`src/rtl/sw_debounce.sv`:
```
`default_nettype none
// ============================================================================
// Module   : sw_debounce
// Purpose  : Four-channel switch conditioner. The raw switch pins are
//            synchronised with a two-flop chain and then bounce-filtered. Each
//            channel accepts a new level only after it has held for
//            DEBOUNCE_CYCLES consecutive synchronised cycles. The outputs feed
//            the full-adder/full-subtractor operand, carry and mode inputs.
// Ports    : CLK      - system clock, rising edge
//            RST      - synchronous active-high reset
//            SW_RAW   - raw asynchronous switch pins (bit0 -> SW1 .. bit3 -> SW4)
//            SW1..SW4 - debounced, registered switch levels
//            SW_RISE  - one-cycle pulse per channel on a debounced 0->1 change
//            SW_FALL  - one-cycle pulse per channel on a debounced 1->0 change
//            SETTLED  - high while every channel is idle (no qualification
//                       in progress)
// Revision : 1.0 - initial release
// ============================================================================
module sw_debounce #(
  parameter int DEBOUNCE_CYCLES = 50000,
  parameter int CNT_W           = 16
) (
  input  logic       CLK,
  input  logic       RST,
  input  logic [3:0] SW_RAW,
  output logic       SW1,
  output logic       SW2,
  output logic       SW3,
  output logic       SW4,
  output logic [3:0] SW_RISE,
  output logic [3:0] SW_FALL,
  output logic       SETTLED
);

  localparam int NUM_CH = 4;

  // Terminal count: the qualifying sample that sees cnt at this value
  // commits the new level. The compare happens before any increment, so
  // cnt never has to hold DEBOUNCE_CYCLES itself and cannot wrap.
  localparam logic [CNT_W-1:0] CNT_TERM = CNT_W'(DEBOUNCE_CYCLES - 1);

  typedef enum logic [0:0] {
    STABLE = 1'b0,
    COUNT  = 1'b1
  } state_t;

  // Two-flop synchroniser. Only sync2 is allowed to reach the filters.
  logic [NUM_CH-1:0] sync1;
  logic [NUM_CH-1:0] sync2;

  always_ff @(posedge CLK) begin
    if (RST) begin
      sync1 <= '0;
      sync2 <= '0;
    end else begin
      sync1 <= SW_RAW;
      sync2 <= sync1;
    end
  end

  logic [NUM_CH-1:0] level;
  logic [NUM_CH-1:0] rise;
  logic [NUM_CH-1:0] fall;
  logic [NUM_CH-1:0] idle;

  generate
    for (genvar g = 0; g < NUM_CH; g++) begin : g_ch
      state_t           state;
      state_t           state_next;
      logic [CNT_W-1:0] cnt;
      logic [CNT_W-1:0] cnt_next;
      logic             lvl;
      logic             lvl_next;
      logic             rise_q;
      logic             rise_next;
      logic             fall_q;
      logic             fall_next;

      always_ff @(posedge CLK) begin
        if (RST) begin
          state  <= STABLE;
          cnt    <= '0;
          lvl    <= 1'b0;
          rise_q <= 1'b0;
          fall_q <= 1'b0;
        end else begin
          state  <= state_next;
          cnt    <= cnt_next;
          lvl    <= lvl_next;
          rise_q <= rise_next;
          fall_q <= fall_next;
        end
      end

      always_comb begin
        state_next = state;
        cnt_next   = cnt;
        lvl_next   = lvl;
        rise_next  = 1'b0;
        fall_next  = 1'b0;
        case (state)
          STABLE: begin
            if (sync2[g] != lvl) begin
              // This sample is the first qualifying cycle.
              state_next = COUNT;
              cnt_next   = CNT_W'(1);
            end else begin
              cnt_next = '0;
            end
          end
          COUNT: begin
            if (sync2[g] == lvl) begin
              // Bounce back to the old level: discard all progress.
              state_next = STABLE;
              cnt_next   = '0;
            end else if (cnt == CNT_TERM) begin
              state_next = STABLE;
              cnt_next   = '0;
              lvl_next   = sync2[g];
              rise_next  = sync2[g];
              fall_next  = ~sync2[g];
            end else begin
              cnt_next = cnt + CNT_W'(1);
            end
          end
          default: begin
            state_next = STABLE;
            cnt_next   = '0;
          end
        endcase
      end

      assign level[g] = lvl;
      assign rise[g]  = rise_q;
      assign fall[g]  = fall_q;
      assign idle[g]  = (state == STABLE);
    end
  endgenerate

  assign SW1     = level[0];
  assign SW2     = level[1];
  assign SW3     = level[2];
  assign SW4     = level[3];
  assign SW_RISE = rise;
  assign SW_FALL = fall;
  assign SETTLED = &idle;

endmodule
`default_nettype wire

```
`config.mk`:
```
export PLATFORM = ihp-sg13g2
export DESIGN_NAME = sw_debounce
export DESIGN_NICKNAME = d
export VERILOG_FILES = /design/src/rtl/sw_debounce.sv
export SDC_FILE = /design/constraint.sdc
export NUM_CORES = 1
export LEC_CHECK = 0
export ABC_AREA = 1
export BUFFER_PORTS_ARGS = -buffer_cell sg13g2_buf_4
export CORE_MARGIN = 17
export CORE_UTILIZATION = 50
export DETAILED_ROUTE_END_ITERATION = 10
export PLACE_DENSITY = 0.7
export SYNTH_ARGS = -nofsm -noshare
export SYNTH_HDL_FRONTEND = slang
export SYNTH_SLANG_ARGS = --single-unit
```
`constraint.sdc`:
```
create_clock -name CLK -period 1.8 [get_ports CLK]
set_input_delay 0.09 -clock CLK [delete_from_list [all_inputs] [get_ports CLK]]
set_output_delay 0.09 -clock CLK [all_outputs]
set_load 0.1 [all_outputs]
```
`ihp-sg13g2_excerpts/config.mk`:
```
# From ihp-sg13g2/config.mk (excerpt)
# The design's config.mk overrides what is set with ?=.
export DONT_USE_CELLS += \
sg13g2_lgcp_1 \
sg13g2_sighold \
sg13g2_slgcp_1 \
sg13g2_dfrbp_2
export IO_PLACER_V ?= Metal2
export IO_PLACER_H ?= Metal3
export CORE_MARGIN ?= 17.5
export PLACE_DENSITY ?= 0.65
export MIN_ROUTING_LAYER    ?= Metal2
export MAX_ROUTING_LAYER    ?= Metal5
```
`ihp-sg13g2_excerpts/tech.lef`:
```
# From ihp-sg13g2/lef/sg13g2_tech.lef (excerpt)
LAYER Metal1
  TYPE ROUTING ;
  DIRECTION HORIZONTAL ;
  PITCH 0.42 ;
  WIDTH 0.16 ;
END Metal1
LAYER Metal2
  TYPE ROUTING ;
  DIRECTION VERTICAL ;
  PITCH 0.48 ;
  WIDTH 0.20 ;
END Metal2
LAYER Metal3
  TYPE ROUTING ;
  DIRECTION HORIZONTAL ;
  PITCH 0.42 ;
  WIDTH 0.20 ;
END Metal3
LAYER Metal4
  TYPE ROUTING ;
  DIRECTION VERTICAL ;
  PITCH 0.48 ;
  WIDTH 0.20 ;
END Metal4
LAYER Metal5
  TYPE ROUTING ;
  DIRECTION HORIZONTAL ;
  PITCH 0.42 ;
  WIDTH 0.20 ;
END Metal5
# From ihp-sg13g2/lef/sg13g2_stdcell.lef (excerpt)
SITE CoreSite
  CLASS CORE ;
  SIZE 0.48 BY 3.78 ;
END CoreSite
```
`ihp-sg13g2_excerpts/setRC.tcl`:
```
# From ihp-sg13g2/setRC.tcl (excerpt)
# Resistance in kohm and capacitance in pF, per um of wire. Final timing uses extracted values instead.
set_layer_rc -layer Metal2 -resistance 2.53519E-03 -capacitance 1.69121E-04
set_layer_rc -layer Metal3 -resistance 1.54329E-03 -capacitance 1.82832E-04
set_layer_rc -layer Metal4 -resistance 6.31424E-04 -capacitance 1.66454E-04
set_layer_rc -layer Metal5 -resistance 6.84051E-04 -capacitance 8.57431E-05
set_wire_rc -signal -resistance 2.07259E-03 -capacitance 1.73072E-04
set_wire_rc -clock -resistance 2.48603E-03 -capacitance 1.44812E-04
```
`ihp-sg13g2_excerpts/cells.lib`:
```
/* Parts of the Liberty data used for synthesis and timing (excerpt, values as in the source).
   Cells: for some kinds of gate, the type with the most total area after synthesis (run 1). It also
   covers part of the worst setup path after layout (run 1). Some of that path's arcs have their
   delay table, with only the index points near the path's slews and loads. Everything else is left
   out. */
/* ihp-sg13g2/lib/sg13g2_stdcell_typ_1p20V_25C.lib */
library (sg13g2_stdcell_typ_1p20V_25C) {
  delay_model : table_lookup;
  capacitive_load_unit (1,pf);
  leakage_power_unit : "1pW";
  time_unit : "1ns";
  voltage_unit : "1V";
  nom_temperature : 25;
  nom_voltage : 1.2;
  operating_conditions (sg13g2_stdcell_typ_1p20V_25C) {
    process : 1;
    temperature : 25;
    voltage : 1.2;
  }
  lu_table_template (TIMING_DELAY_7x7ds1) {
    variable_1 : input_net_transition;
    variable_2 : total_output_net_capacitance;
  }
  cell (sg13g2_dfrbpq_1) {
    area : 48.9888;
    cell_leakage_power : 510.516;
    pin (Q) {
      direction : "output";
      function : "IQ";
      timing () {
        related_pin : "CLK";
        timing_sense : non_unate;
        timing_type : rising_edge;
        cell_rise (TIMING_DELAY_7x7ds1) {
          index_1 ("0.0186, 0.0966, 0.174");
          index_2 ("0.001, 0.0234");
          values ( \
            "0.156312, 0.221556", \
            "0.193883, 0.259702", \
            "0.219552, 0.28525" \
          );
        }
      }
    }
    pin (CLK) {
      direction : "input";
      capacitance : 0.00276968;
    }
    pin (D) {
      direction : "input";
      capacitance : 0.00141962;
    }
    pin (RESET_B) {
      direction : "input";
      capacitance : 0.00508666;
    }
    ff (IQ,IQN) {
      clear : "RESET_B'";
      clocked_on : "CLK";
      next_state : "D";
    }
  }
  cell (sg13g2_inv_1) {
    area : 5.4432;
    cell_leakage_power : 63.0032;
    pin (Y) {
      direction : "output";
      function : "!(A)";
    }
    pin (A) {
      direction : "input";
      capacitance : 0.00286745;
    }
  }
  cell (sg13g2_nand2_1) {
    area : 7.2576;
    cell_leakage_power : 81.2456;
    pin (Y) {
      direction : "output";
      function : "!(A*B)";
    }
    pin (A) {
      direction : "input";
      capacitance : 0.00288593;
    }
    pin (B) {
      direction : "input";
      capacitance : 0.00297812;
    }
  }
  cell (sg13g2_nand2_2) {
    area : 10.8864;
    pin (Y) {
      direction : "output";
      function : "!(A*B)";
      timing () {
        related_pin : "A";
        timing_sense : negative_unate;
        timing_type : combinational;
        cell_fall (TIMING_DELAY_7x7ds1) {
          index_1 ("0.0186, 0.0966, 0.174, 0.3294, 0.6408");
          index_2 ("0.001, 0.0468");
          values ( \
            "0.027759, 0.128487", \
            "0.0486642, 0.169885", \
            "0.0604594, 0.205843", \
            "0.0763355, 0.262417", \
            "0.099341, 0.346731" \
          );
        }
      }
    }
    pin (A) {
      direction : "input";
      capacitance : 0.00559162;
    }
    pin (B) {
      direction : "input";
      capacitance : 0.00571313;
    }
  }
  cell (sg13g2_nand2b_2) {
    area : 14.5152;
    pin (Y) {
      direction : "output";
      function : "!(!A_N*B)";
      timing () {
        related_pin : "B";
        timing_sense : negative_unate;
        timing_type : combinational;
        cell_rise (TIMING_DELAY_7x7ds1) {
          index_1 ("0.0186, 0.0966, 0.174");
          index_2 ("0.001, 0.0468, 0.078");
          values ( \
            "0.0202435, 0.0865096, 0.129812", \
            "0.0386663, 0.129232, 0.174052", \
            "0.0476274, 0.162803, 0.213004" \
          );
        }
      }
    }
    pin (A_N) {
      direction : "input";
      capacitance : 0.00219968;
    }
    pin (B) {
      direction : "input";
      capacitance : 0.00561566;
    }
  }
  cell (sg13g2_nand4_1) {
    area : 10.8864;
    pin (Y) {
      direction : "output";
      function : "!(A*B*C*D)";
      timing () {
        related_pin : "A";
        timing_sense : negative_unate;
        timing_type : combinational;
        cell_fall (TIMING_DELAY_7x7ds1) {
          index_1 ("0.0966, 0.174, 0.3294");
          index_2 ("0.001, 0.0234, 0.039");
          values ( \
            "0.0832838, 0.269501, 0.392465", \
            "0.101703, 0.302745, 0.426483", \
            "0.128065, 0.362824, 0.492718" \
          );
        }
      }
    }
    pin (A) {
      direction : "input";
      capacitance : 0.00287103;
    }
    pin (B) {
      direction : "input";
      capacitance : 0.00301034;
    }
    pin (C) {
      direction : "input";
      capacitance : 0.00302907;
    }
    pin (D) {
      direction : "input";
      capacitance : 0.00299934;
    }
  }
  cell (sg13g2_nor2_1) {
    area : 7.2576;
    cell_leakage_power : 82.9235;
    pin (Y) {
      direction : "output";
      function : "!(A+B)";
    }
    pin (A) {
      direction : "input";
      capacitance : 0.00304068;
    }
    pin (B) {
      direction : "input";
      capacitance : 0.00291906;
    }
  }
  cell (sg13g2_nor2b_2) {
    area : 12.7008;
    pin (Y) {
      direction : "output";
      function : "!(A+!B_N)";
      timing () {
        related_pin : "B_N";
        timing_sense : positive_unate;
        timing_type : combinational;
        cell_rise (TIMING_DELAY_7x7ds1) {
          index_1 ("0.0186, 0.0966");
          index_2 ("0.001, 0.0468");
          values ( \
            "0.0785573, 0.213982", \
            "0.116584, 0.252127" \
          );
        }
      }
    }
    pin (A) {
      direction : "input";
      capacitance : 0.00567165;
    }
    pin (B_N) {
      direction : "input";
      capacitance : 0.00268047;
    }
  }
  cell (sg13g2_nor3_2) {
    area : 16.3296;
    pin (Y) {
      direction : "output";
      function : "!(A+B+C)";
      timing () {
        related_pin : "C";
        timing_sense : negative_unate;
        timing_type : combinational;
        cell_rise (TIMING_DELAY_7x7ds1) {
          index_1 ("0.0186, 0.0966, 0.174, 0.3294, 0.6408");
          index_2 ("0.001, 0.0468");
          values ( \
            "0.0462979, 0.253526", \
            "0.0695274, 0.282839", \
            "0.0837911, 0.313448", \
            "0.103388, 0.372808", \
            "0.131708, 0.469908" \
          );
        }
      }
    }
    pin (A) {
      direction : "input";
      capacitance : 0.00575969;
    }
    pin (B) {
      direction : "input";
      capacitance : 0.0057518;
    }
    pin (C) {
      direction : "input";
      capacitance : 0.00557185;
    }
  }
}
```
The excerpt's cells in the synthesized netlist (run 1).
Cells by type: dfrbpq_1 (count 88, area of all instances 4311.0 sq um); nor2_1 (count 88, area of all instances 638.7 sq um); inv_1 (count 68, area of all instances 370.1 sq um); nand2_1 (count 30, area of all instances 217.7 sq um); nor3_2 (count 12, area of all instances 196.0 sq um); nand4_1 (count 13, area of all instances 141.5 sq um); nand2_2 (count 8, area of all instances 87.1 sq um); nand2b_2 (count 4, area of all instances 58.1 sq um); nor2b_2 (count 4, area of all instances 50.8 sq um); types not in the excerpt (13) (count 122, area of all instances 1135.7 sq um); total (count 437, area of all instances 7206.7 sq um).

Worst setup path after layout (run 1), arc by arc. Extracted parasitics: loads include the wires, and delays are computed at the effective capacitance, not at the whole load.

Path kind: register to register. Launch clock arrival: 0.3297 ns.

Arcs: dfrbpq_1 (pins CLK -> Q, edges rise -> rise, input wire delay 0.0000 ns, slew at the input 0.0330 ns, output load 0.0161 pF, arc delay 0.2073 ns, output arrival 0.5370 ns); nand2_2 (pins A -> Y, edges rise -> fall, input wire delay 0.0002 ns, slew at the input 0.0736 ns, output load 0.0144 pF, arc delay 0.0762 ns, output arrival 0.6134 ns); nor3_2 (pins C -> Y, edges fall -> rise, input wire delay 0.0002 ns, slew at the input 0.0612 ns, output load 0.0204 pF, arc delay 0.1480 ns, output arrival 0.7616 ns); nand4_1 (pins A -> Y, edges rise -> fall, input wire delay 0.0003 ns, slew at the input 0.1602 ns, output load 0.0122 pF, arc delay 0.1980 ns, output arrival 0.9599 ns); nor3_2 (pins C -> Y, edges fall -> rise, input wire delay 0.0001 ns, slew at the input 0.1778 ns, output load 0.0149 pF, arc delay 0.1542 ns, output arrival 1.1142 ns); nand4_1 (pins A -> Y, edges rise -> fall, input wire delay 0.0001 ns, slew at the input 0.1426 ns, output load 0.0142 pF, arc delay 0.2094 ns, output arrival 1.3237 ns); nor3_2 (pins C -> Y, edges fall -> rise, input wire delay 0.0001 ns, slew at the input 0.1953 ns, output load 0.0204 pF, arc delay 0.1858 ns, output arrival 1.5096 ns); nand2_2 (pins A -> Y, edges rise -> fall, input wire delay 0.0002 ns, slew at the input 0.1757 ns, output load 0.0090 pF, arc delay 0.0860 ns, output arrival 1.5959 ns); nand2b_2 (pins B -> Y, edges fall -> rise, input wire delay 0.0001 ns, slew at the input 0.0626 ns, output load 0.0048 pF, arc delay 0.0373 ns, output arrival 1.6332 ns); nor2b_2 (pins B_N -> Y, edges rise -> rise, input wire delay 0.0000 ns, slew at the input 0.0293 ns, output load 0.0019 pF, arc delay 0.0864 ns, output arrival 1.7197 ns).

Arrival time: 1.7197 ns. Data required time: 2.0146 ns. Setup slack: 0.2949 ns.

==> reports/qor.csv, run 1 <==
stage,metric,value,unit
critical_path,cpPeakStageDelay,0.21,ns
timing,clock.fmax,664,MHz
timing,tns,0,ns
critical_path,cpMaxStageDelayCell,dfrbpq_1,
finish,final_nets,567,
finish,antenna_cells,0,
timing,rsz0062_at_grt,false,
clock_network,cts_resized,0,
grt,use_metal2,14.4,%
floorplan,nWellTaps,0,
routing,dr.pass1.iters,4,
clock_network,clk_latency,0.33,ns
critical_path,crit_chain,nand2_2 > nor3_2 > nand4_1 > nor3_2 > nand4_1 > nor3_2 > nand2_2 > nand2b_2 > nor2b_2,
clock_network,clkTransAtPathRegs,0.03,ns
grt,grt_use_metal4,0,%
routing,vias,2781,
synthesis,synth_top_flop_cell,dfrbpq_1,
critical_path,worst-path-stages,9,
finish,drive_above_1_share,11.3,%
critical_path,crit_path_end_kind,flop,
clock_network,postCtsSetupRepairBufs,0,
floorplan,die_area,23700,sq um
floorplan,rows,31,
critical_path,cp-start-kind,flop,
synthesis,avgSynthCellArea,16.5,sq um
worst_hold_path,min_path_type,flop to flop,
clock_network,cts_root_buf,buf_4,
worst_hold_path,hold_end,sync2[3],
routing,wire_per_inst,15.3,microns
clock_network,numCtsBuffers,17,
finish,syn2layout_area_growth,19.1,%
grt,antenna_found_initial,0,
synthesis,ys_ff_latch,88,
finish,final_cells,567,
routing,viasPerCell,4.90,
synthesis,ys_seq_area_share,59.8,%
clock_network,cts_buffer_depth,2,
place,port_buffers,18,
routing,wl_metal4,56,microns
timing,fin_crit,1.51,ns
routing,drtAntennaViolNets,0,
timing,slew_violations,0,
synthesis,syn-cell-area,7210,sq um
synthesis,synth_area_leaders,"dfrbpq_1 60%, nor2_1 8.9%, nor3_1 7.0%, inv_1 5.1%, nand2_1 3.0%",
critical_path,cpLargestDelayFamily,simple AND/OR/NAND/NOR gates,
routing,wl,8690,microns
power_and_ir_drop,peakVddDrop,7.41,mV
timing,hold_viol,0,
routing,metal2_length,4930,microns
timing,hold_ws,0.258,ns
floorplan,core,14000,sq um
routing,drc,0,
grt,grt_pass1_vias,2756,
synthesis,syn_inst,437,
outcome,status,"complete, but fails checks",
grt,busiest_layer,Metal2,
timing,period_share,83.6,%
critical_path,r2r-start,g_ch[0].cnt[0],
grt,grt_max_degree,17,
outcome,violations,max-fanout violations,
worst_hold_path,hold_depth,1,
critical_path,setup.worst_path.class,flop to flop,
clock_network,cts_sinks,88,
grt,use_metal3,8.30,%
finish,finish.utilization,61.3,%
critical_path,timing.reg2reg.worst_path_depth,9,
clock_network,cts_tree,built,
synthesis,yosys.area.top_type,dfrbpq_1,
critical_path,worstPathMaxFanout,5,
clock_network,cts_max_level,4,
grt,grt_usage,5.49,%
routing,wl_metal3,3700,microns
floorplan,io_pins,19,
timing,slew_headroom,91.3,%
place,placed_cell_area,8060,sq um
floorplan,die_w,154,microns
timing,finClkSkew,0.00311,ns
timing,tightest_slew,0.217,ns
floorplan,start_util,51.5,%
critical_path,r2r_slack,0.29,ns
synthesis,synthDominantCellAreaShare,59.8,%
timing,finalSetupViolCount,0,
critical_path,worst-path-buf-inv,0,
place,dpl.cell_count,537,
power_and_ir_drop,leakagePower,371,nW
place,dp_hpwl,6840,microns
synthesis,yosys_warnings,1,
clock_network,cts_hold_buffers,5,
power_and_ir_drop,power_density,452,nW/um^2
critical_path,worst_path_most_repeated_cell,nor3_2,
place,place_congestion,0.453,
timing,fanout_violations,1,
critical_path,cp.arrival,1.72,ns
finish,final_area,8580,sq um
synthesis,synth_common_cells,"88 x dfrbpq_1, 88 x nor2_1, 68 x inv_1",
synthesis,synth_cell_type_count,22,
critical_path,required,2.01,ns
worst_hold_path,hp-start,sync1[3],
grt,grt_pass1_wl,15000,microns
routing,drtIter0Drc,132,
grt,grt.overflow.total,0,
job,maxCapViolCount,0,
floorplan,die_y,154,microns
critical_path,timing.rr.end,g_ch[0].cnt[15],
through the flow:
stage,power (mW),setup slack (ns)
global route,4.01,0.0951
detailed placement,2.74,0.308
CTS,3.91,0.289
global placement,2.74,0.370
finish,3.88,0.295
floorplan,2.73,0.249
worst max path at each step:
stage | from | endpoint
4_1_cts | g_ch[0].cnt[0] | g_ch[0].cnt[15]
3_5_place_dp | g_ch[0].cnt[0] | g_ch[0].cnt[15]
3_3_place_gp | g_ch[3].cnt[2] | g_ch[3].cnt[15]
2_1_floorplan | g_ch[1].state | SETTLED
5_1_grt | g_ch[0].cnt[0] | g_ch[0].cnt[15]
6_report | g_ch[0].cnt[0] | g_ch[0].cnt[15]
kinds of logic after synthesis:
| kind of cell | count (synthesis) | share of synthesized area, % |
|---|---|---|
| AO/OA/AOI/OAI | 12 | 1.58 |
| XOR/XNOR | 4 | 0.806 |
| buffers and inverters | 82 | 6.70 |
| flip-flops | 88 | 59.8 |
| other | 1 | 0.101 |
| AND/OR/NAND/NOR | 250 | 31.0 |
layout by cell type (no fill, tap or decap), types with 8 or more instances in the layout:
| master | count |
|---|---|
| inv_1 | 76 |
| nor3_1 | 56 |
| nand4_1 | 13 |
| buf_8 | 16 |
| nor2b_1 | 18 |
| buf_4 | 19 |
| tiehi | 88 |
| nand2_1 | 30 |
| nor3_2 | 12 |
| buf_1 | 8 |
| nor2_1 | 88 |
| dfrbpq_1 | 88 |
| nand2_2 | 8 |
state kept, by name (all words and copies together), names as in the netlist:
register / flops
g_ch.fall_q: 4
SW3: 1
sync2: 4
SW4: 1
g_ch.cnt: 64
SW1: 1
g_ch.state: 4
SW2: 1
sync1: 4
g_ch.rise_q: 4
power by group:
group          internal (mW)  switching [mW]
registers               2.66         0.00482
logic                 0.0209          0.0387
clock network          0.683           0.477
total                   3.36           0.521
cell type report:
class | count | area [sq um]
flip-flops and latches | 88 | 4310
repair buffers | 31 | 401
clock inverters | 8 | 43.5
fillers | 742 | 5430
inverters | 69 | 388
clock buffers | 17 | 392
multi-input cells | 266 | 2410
tie cells | 88 | 639
routing by layer:
layer,up-vias,part of all wire (%)
Metal5,-,0
Metal3,22,43
Metal1,1617,-
Metal4,0,0.64
Metal2,1142,57
(Power assumes the default switching activity.)
==> run 2: changes to the inputs <==
- clock period: 1.8 -> 1.5 ns (I/O delays scaled with it)
==> reports/qor.csv, run 2 (same netlist as run 1, synthesis figures left out) <==
stage,metric,value,unit
power_and_ir_drop,netSwitchingPower,630,uW
place,place_congestion,0.467,
critical_path,required,1.71,ns
timing,finClkSkew,0.00575,ns
routing,metal2_length,5270,microns
finish,largest-register,g_ch.cnt,
timing,fanout_violations,1,
routing,wl,9020,microns
floorplan,die_area,23700,sq um
clock_network,cts_sinks,88,
timing,tns,0,ns
routing,drtIter0Drc,111,
finish,drive_above_1_share,12.5,%
routing,vias,2852,
routing,dr.pass1.iters,4,
floorplan,core,14000,sq um
timing,clock.fmax,707,MHz
clock_network,cts_tree,built,
routing,drc,0,
finish,final-seq-area,4320,sq um
power_and_ir_drop,p_int,4.03,mW
power_and_ir_drop,swShare,13.5,%
timing,period_share,94.3,%
worst_hold_path,min_path_type,flop to flop,
place,dp_hpwl,6930,microns
timing,hold_viol,0,
timing,finalSetupViolCount,0,
power_and_ir_drop,power_density,535,nW/um^2
outcome,status,"complete, but fails checks",
critical_path,crit_path_end_kind,flop,
clock_network,clkTransAtPathRegs,0.03,ns
clock_network,numCtsBuffers,17,
critical_path,setup.worst_path.class,flop to flop,
routing,wl_metal4,75,microns
critical_path,cp-start-kind,flop,
finish,finish.utilization,62.2,%
grt,grt_pass1_vias,2915,
clock_network,cts_max_level,4,
timing,fin_crit,1.41,ns
timing,worst_slack,0.0859,ns
grt,grt_pass1_wl,15800,microns
place,pre_cts_ws,0.0412,ns
job,maxCapViolCount,0,
finish,antenna_cells,0,
power_and_ir_drop,pwr-share-seq,68.5,%
floorplan,rows,31,
grt,grt_usage,5.61,%
routing,wire_per_inst,15.5,microns
finish,fillers,719,
floorplan,start_util,51.5,%
timing,rsz0062_at_grt,true,
routing,viasPerCell,4.90,
critical_path,worstPathMaxFanout,4,
grt,antenna_found_initial,0,
timing,hold_ws,0.260,ns
timing,tightest_slew,0.208,ns
grt,grt.overflow.total,0,
outcome,violations,max-fanout violations,
power_and_ir_drop,peakVddDrop,10.8,mV
finish,syn2layout_area_growth,20.9,%
critical_path,cp.arrival,1.62,ns
power_and_ir_drop,p_clk_share,29.9,%
finish,final_nets,582,
routing,wl_metal3,3670,microns
floorplan,die_y,154,microns
timing,slew_headroom,91.7,%
clock_network,clk_latency,0.33,ns
power_and_ir_drop,leakagePower,370,nW
floorplan,nWellTaps,0,
timing,slew_violations,0,
routing,drtAntennaViolNets,0,
finish,multi_input_area,2420,sq um
floorplan,io_pins,19,
grt,grt_max_degree,17,
power_and_ir_drop,combPwrFrac,1.6,%
floorplan,die_w,154,microns
finish,mostFrequentLayoutCells,"88 x tiehi, 88 x nor2_1, 83 x dfrbpq_1, 76 x inv_1, 56 x nor3_1",
finish,largest_register_ffs,64,
clock_network,cts_root_buf,buf_4,
place,port_buffers,18,
clock_network,cts_buffer_depth,2,
==> run 2: cell type report <==
class                           instances  area share (%)
Tie cell                               88            7.33
Inverter                               69            4.46
Multi-Input combinational cell        266            27.7
Sequential cell                        88            49.6
Clock inverter                          8           0.500
Timing Repair Buffer                   46            5.91
Clock buffer                           17            4.50
==> run 2: per-layer routing <==
metal,vias up,GRT usage (%),share of wire [%]
Metal4,0,0,0.83
Metal1,1650,-,-
Metal2,1178,14.6,58
Metal5,-,0,0
Metal3,24,8.58,41
==> run 2: per-stage QoR <==
stage	area (sq um)	power [mW]	std cells
after global routing	8710	4.81	582
final	8710	4.66	582
after detailed placement	8090	3.29	539
after global placement	8090	3.29	539
after floorplan	7850	3.27	524
after CTS	8610	4.70	569
==> run 2: repair_timing <==
| item | 4_1_cts | 5_1_grt |
|---|---|---|
| setup endpoints to repair | 0 | 9 |
| hold buffers | 5 | 0 |
| resized for setup | 0 | 5 |
| setup buffers | 0 | 13 |
| hold endpoints to repair | 10 | 0 |
==> run 2: final timing paths <==
check / from / to / slack [ns] / cells after the start
max: g_ch[2].cnt[0] / g_ch[2].cnt[15] / 0.09 / 10
min: sync1[2] / sync2[2] / 0.26 / 1
max reg2reg: g_ch[2].cnt[0] / g_ch[2].cnt[15] / 0.09 / 10
min reg2reg: sync1[2] / sync2[2] / 0.26 / 1
==> run 2: power by group through the flow <==
stage | clock [mW] | sequential (mW) | combinational [mW]
after floorplan | 0 | 3.23 | 0.0465
after global routing | 1.54 | 3.19 | 0.0832
after CTS | 1.44 | 3.19 | 0.0697
final | 1.40 | 3.19 | 0.0729
after global placement | 0 | 3.23 | 0.0609
after detailed placement | 0 | 3.23 | 0.0611
==> run 2: worst max-delay path, cell delays in order, from the launching register on <==
cell	delay [ns]
dfrbpq_1	0.21
nand2_2	0.09
nor3_2	0.09
nand4_1	0.16
nor3_2	0.17
nand4_1	0.13
buf_2	0.11
nor3_2	0.14
nand2_2	0.09
nand2b_2	0.03
nor2b_2	0.09
==> run 3: changes to the inputs <==
- SETUP_SLACK_MARGIN: default -> 0.2
==> reports/qor.csv, run 3 (same netlist as run 1, synthesis figures left out) <==
stage,metric,value,unit
place,dp_hpwl,6860,microns
outcome,violations,max-fanout violations,
critical_path,crit_chain,nand2_2 > nor3_2 > nand4_1 > buf_1 > buf_1 > buf_1 > buf_1 > buf_1 > buf_1 > buf_1 > buf_2 > nor2_2 > nor2_2 > nor3_2,
floorplan,die_w,154,microns
routing,top_layer,Metal4,
critical_path,cpPeakStageDelay,0.19,ns
timing,fin_crit,1.44,ns
critical_path,cp-start-kind,flop,
timing,slew_headroom,91.9,%
power_and_ir_drop,peakVddDrop,5.24,mV
floorplan,nWellTaps,0,
clock_network,numCtsBuffers,17,
routing,dr.pass1.iters,4,
power_and_ir_drop,power_density,502,nW/um^2
clock_network,clkTransAtPathRegs,0.04,ns
routing,drc,0,
critical_path,crit_end,g_ch[2].cnt[8],
timing,hold_ws,0.263,ns
critical_path,cpLargestDelayFamily,buffers and inverters,
place,dpl.cell_count,539,
worst_hold_path,min_path_type,flop to flop,
place,pre_cts_ws,0.00322,ns
routing,drtAntennaViolNets,0,
power_and_ir_drop,power,4.75,mW
finish,largest_register_ffs,64,
finish,antenna_cells,0,
timing,period_share,95.8,%
finish,largest-register,g_ch.cnt,
critical_path,worst_path_most_repeated_cell,buf_1,
grt,grt_usage,6.13,%
finish,final_nets,640,
grt,grt.overflow.total,0,
worst_hold_path,hold_depth,1,
critical_path,r2r_slack,0.06,ns
timing,finClkSkew,0.00673,ns
finish,final_common_cell,tiehi,
critical_path,cp.arrival,1.65,ns
finish,finish.utilization,67.5,%
critical_path,worst-path-stages,14,
critical_path,critPathLaunch,g_ch[2].cnt[0],
critical_path,r2r-start,g_ch[2].cnt[0],
routing,vias,3190,
critical_path,setup.worst_path.class,flop to flop,
critical_path,required,1.71,ns
grt,antenna_found_initial,0,
timing,clock.fmax,696,MHz
timing,slew_violations,0,
routing,wl_metal4,499,microns
floorplan,io_pins,19,
timing,fanout_violations,1,
critical_path,worst-path-buf-inv,8,
routing,viasPerCell,4.93,
critical_path,crit_path_end_kind,flop,
finish,drive_above_1_share,21.6,%
floorplan,start_util,51.5,%
finish,mostFrequentLayoutCells,"88 x tiehi, 78 x dfrbpq_1, 76 x buf_1, 69 x nor2_1, 64 x inv_1",
grt,grt_max_degree,17,
timing,worst_slack,0.0628,ns
timing,rsz0062_at_grt,true,
job,maxCapViolCount,0,
critical_path,timing.reg2reg.worst_path_depth,14,
timing,hold_viol,0,
clock_network,cts_tree,built,
outcome,status,"complete, but fails checks",
finish,syn2layout_area_growth,31.1,%
routing,wire_per_inst,16.5,microns
routing,drtIter0Drc,153,
floorplan,rows,31,
floorplan,die_y,154,microns
finish,final_cells,647,
clock_network,clk_latency,0.34,ns
grt,grt_pass1_wl,17100,microns
floorplan,die_area,23700,sq um
timing,finalSetupViolCount,0,
clock_network,cts_max_level,4,
timing,tightest_slew,0.202,ns
place,port_buffers,18,
critical_path,cpMaxStageDelayCell,dfrbpq_2,
critical_path,worstPathMaxFanout,2,
floorplan,core,14000,sq um
clock_network,cts_sinks,88,
routing,wl_metal3,4210,microns
clock_network,cts_root_buf,buf_4,
routing,metal2_length,5990,microns
grt,grt_pass1_vias,3187,
routing,wl,10700,microns
critical_path,timing.rr.end,g_ch[2].cnt[8],
power_and_ir_drop,leakagePower,333,nW
clock_network,cts_buffer_depth,2,
place,place_congestion,0.472,
run 3: cell types whose count changed in the layout (fill, tap and decap cells not counted), sizes merged:
cell and delta:
buf +65
run 3: layout make-up:
cell class / instances / area, sq um
repair buffers: 104 / 967
multi-input cells: 266 / 2620
clock buffers: 24 / 443
fillers: 666 / 4550
flip-flops and latches: 88 / 4330
inverters: 69 / 410
clock inverters: 8 / 43.5
tie cells: 88 / 639
run 3: worst min path at each step:
stage,start,end
after floorplan,SW_RAW[0],sync1[0]
after global placement,SW_RAW[2],sync1[2]
after detailed placement,SW_RAW[2],sync1[2]
after CTS,SW_RAW[0],sync1[0]
after global routing,SW_RAW[2],sync1[2]
final,sync1[1],sync2[1]
run 3: metrics by stage:
| stage | instance area, sq um | setup TNS [ns] |
|---|---|---|
| after floorplan | 7850 | 0 |
| after global placement | 8110 | 0 |
| after detailed placement | 8110 | 0 |
| after CTS | 9060 | 0 |
| after global routing | 9450 | -0.0319 |
| final | 9450 | 0 |
run 3: what timing repair did:
action,CTS,global route
cloned,0,0
pin swaps,22,37
setup buffers,49,22
gates resized for setup,8,63
endpoints found under the setup margin,13,46
hold endpoints to repair,12,0
hold buffers,5,0
run 3: layer usage:
layer | global-route usage (%) | vias up
Metal1 | - | 1783
Metal4 | 0.347 | 0
Metal5 | 0 | -
Metal3 | 9.40 | 77
Metal2 | 15.5 | 1330
run 3: power breakdown:
part           total, mW  switching, mW  internal, mW
Combinational     0.0749         0.0482        0.0267
Sequential          3.19        0.00564          3.19
Clock               1.48          0.606         0.872
Total               4.75          0.660          4.09
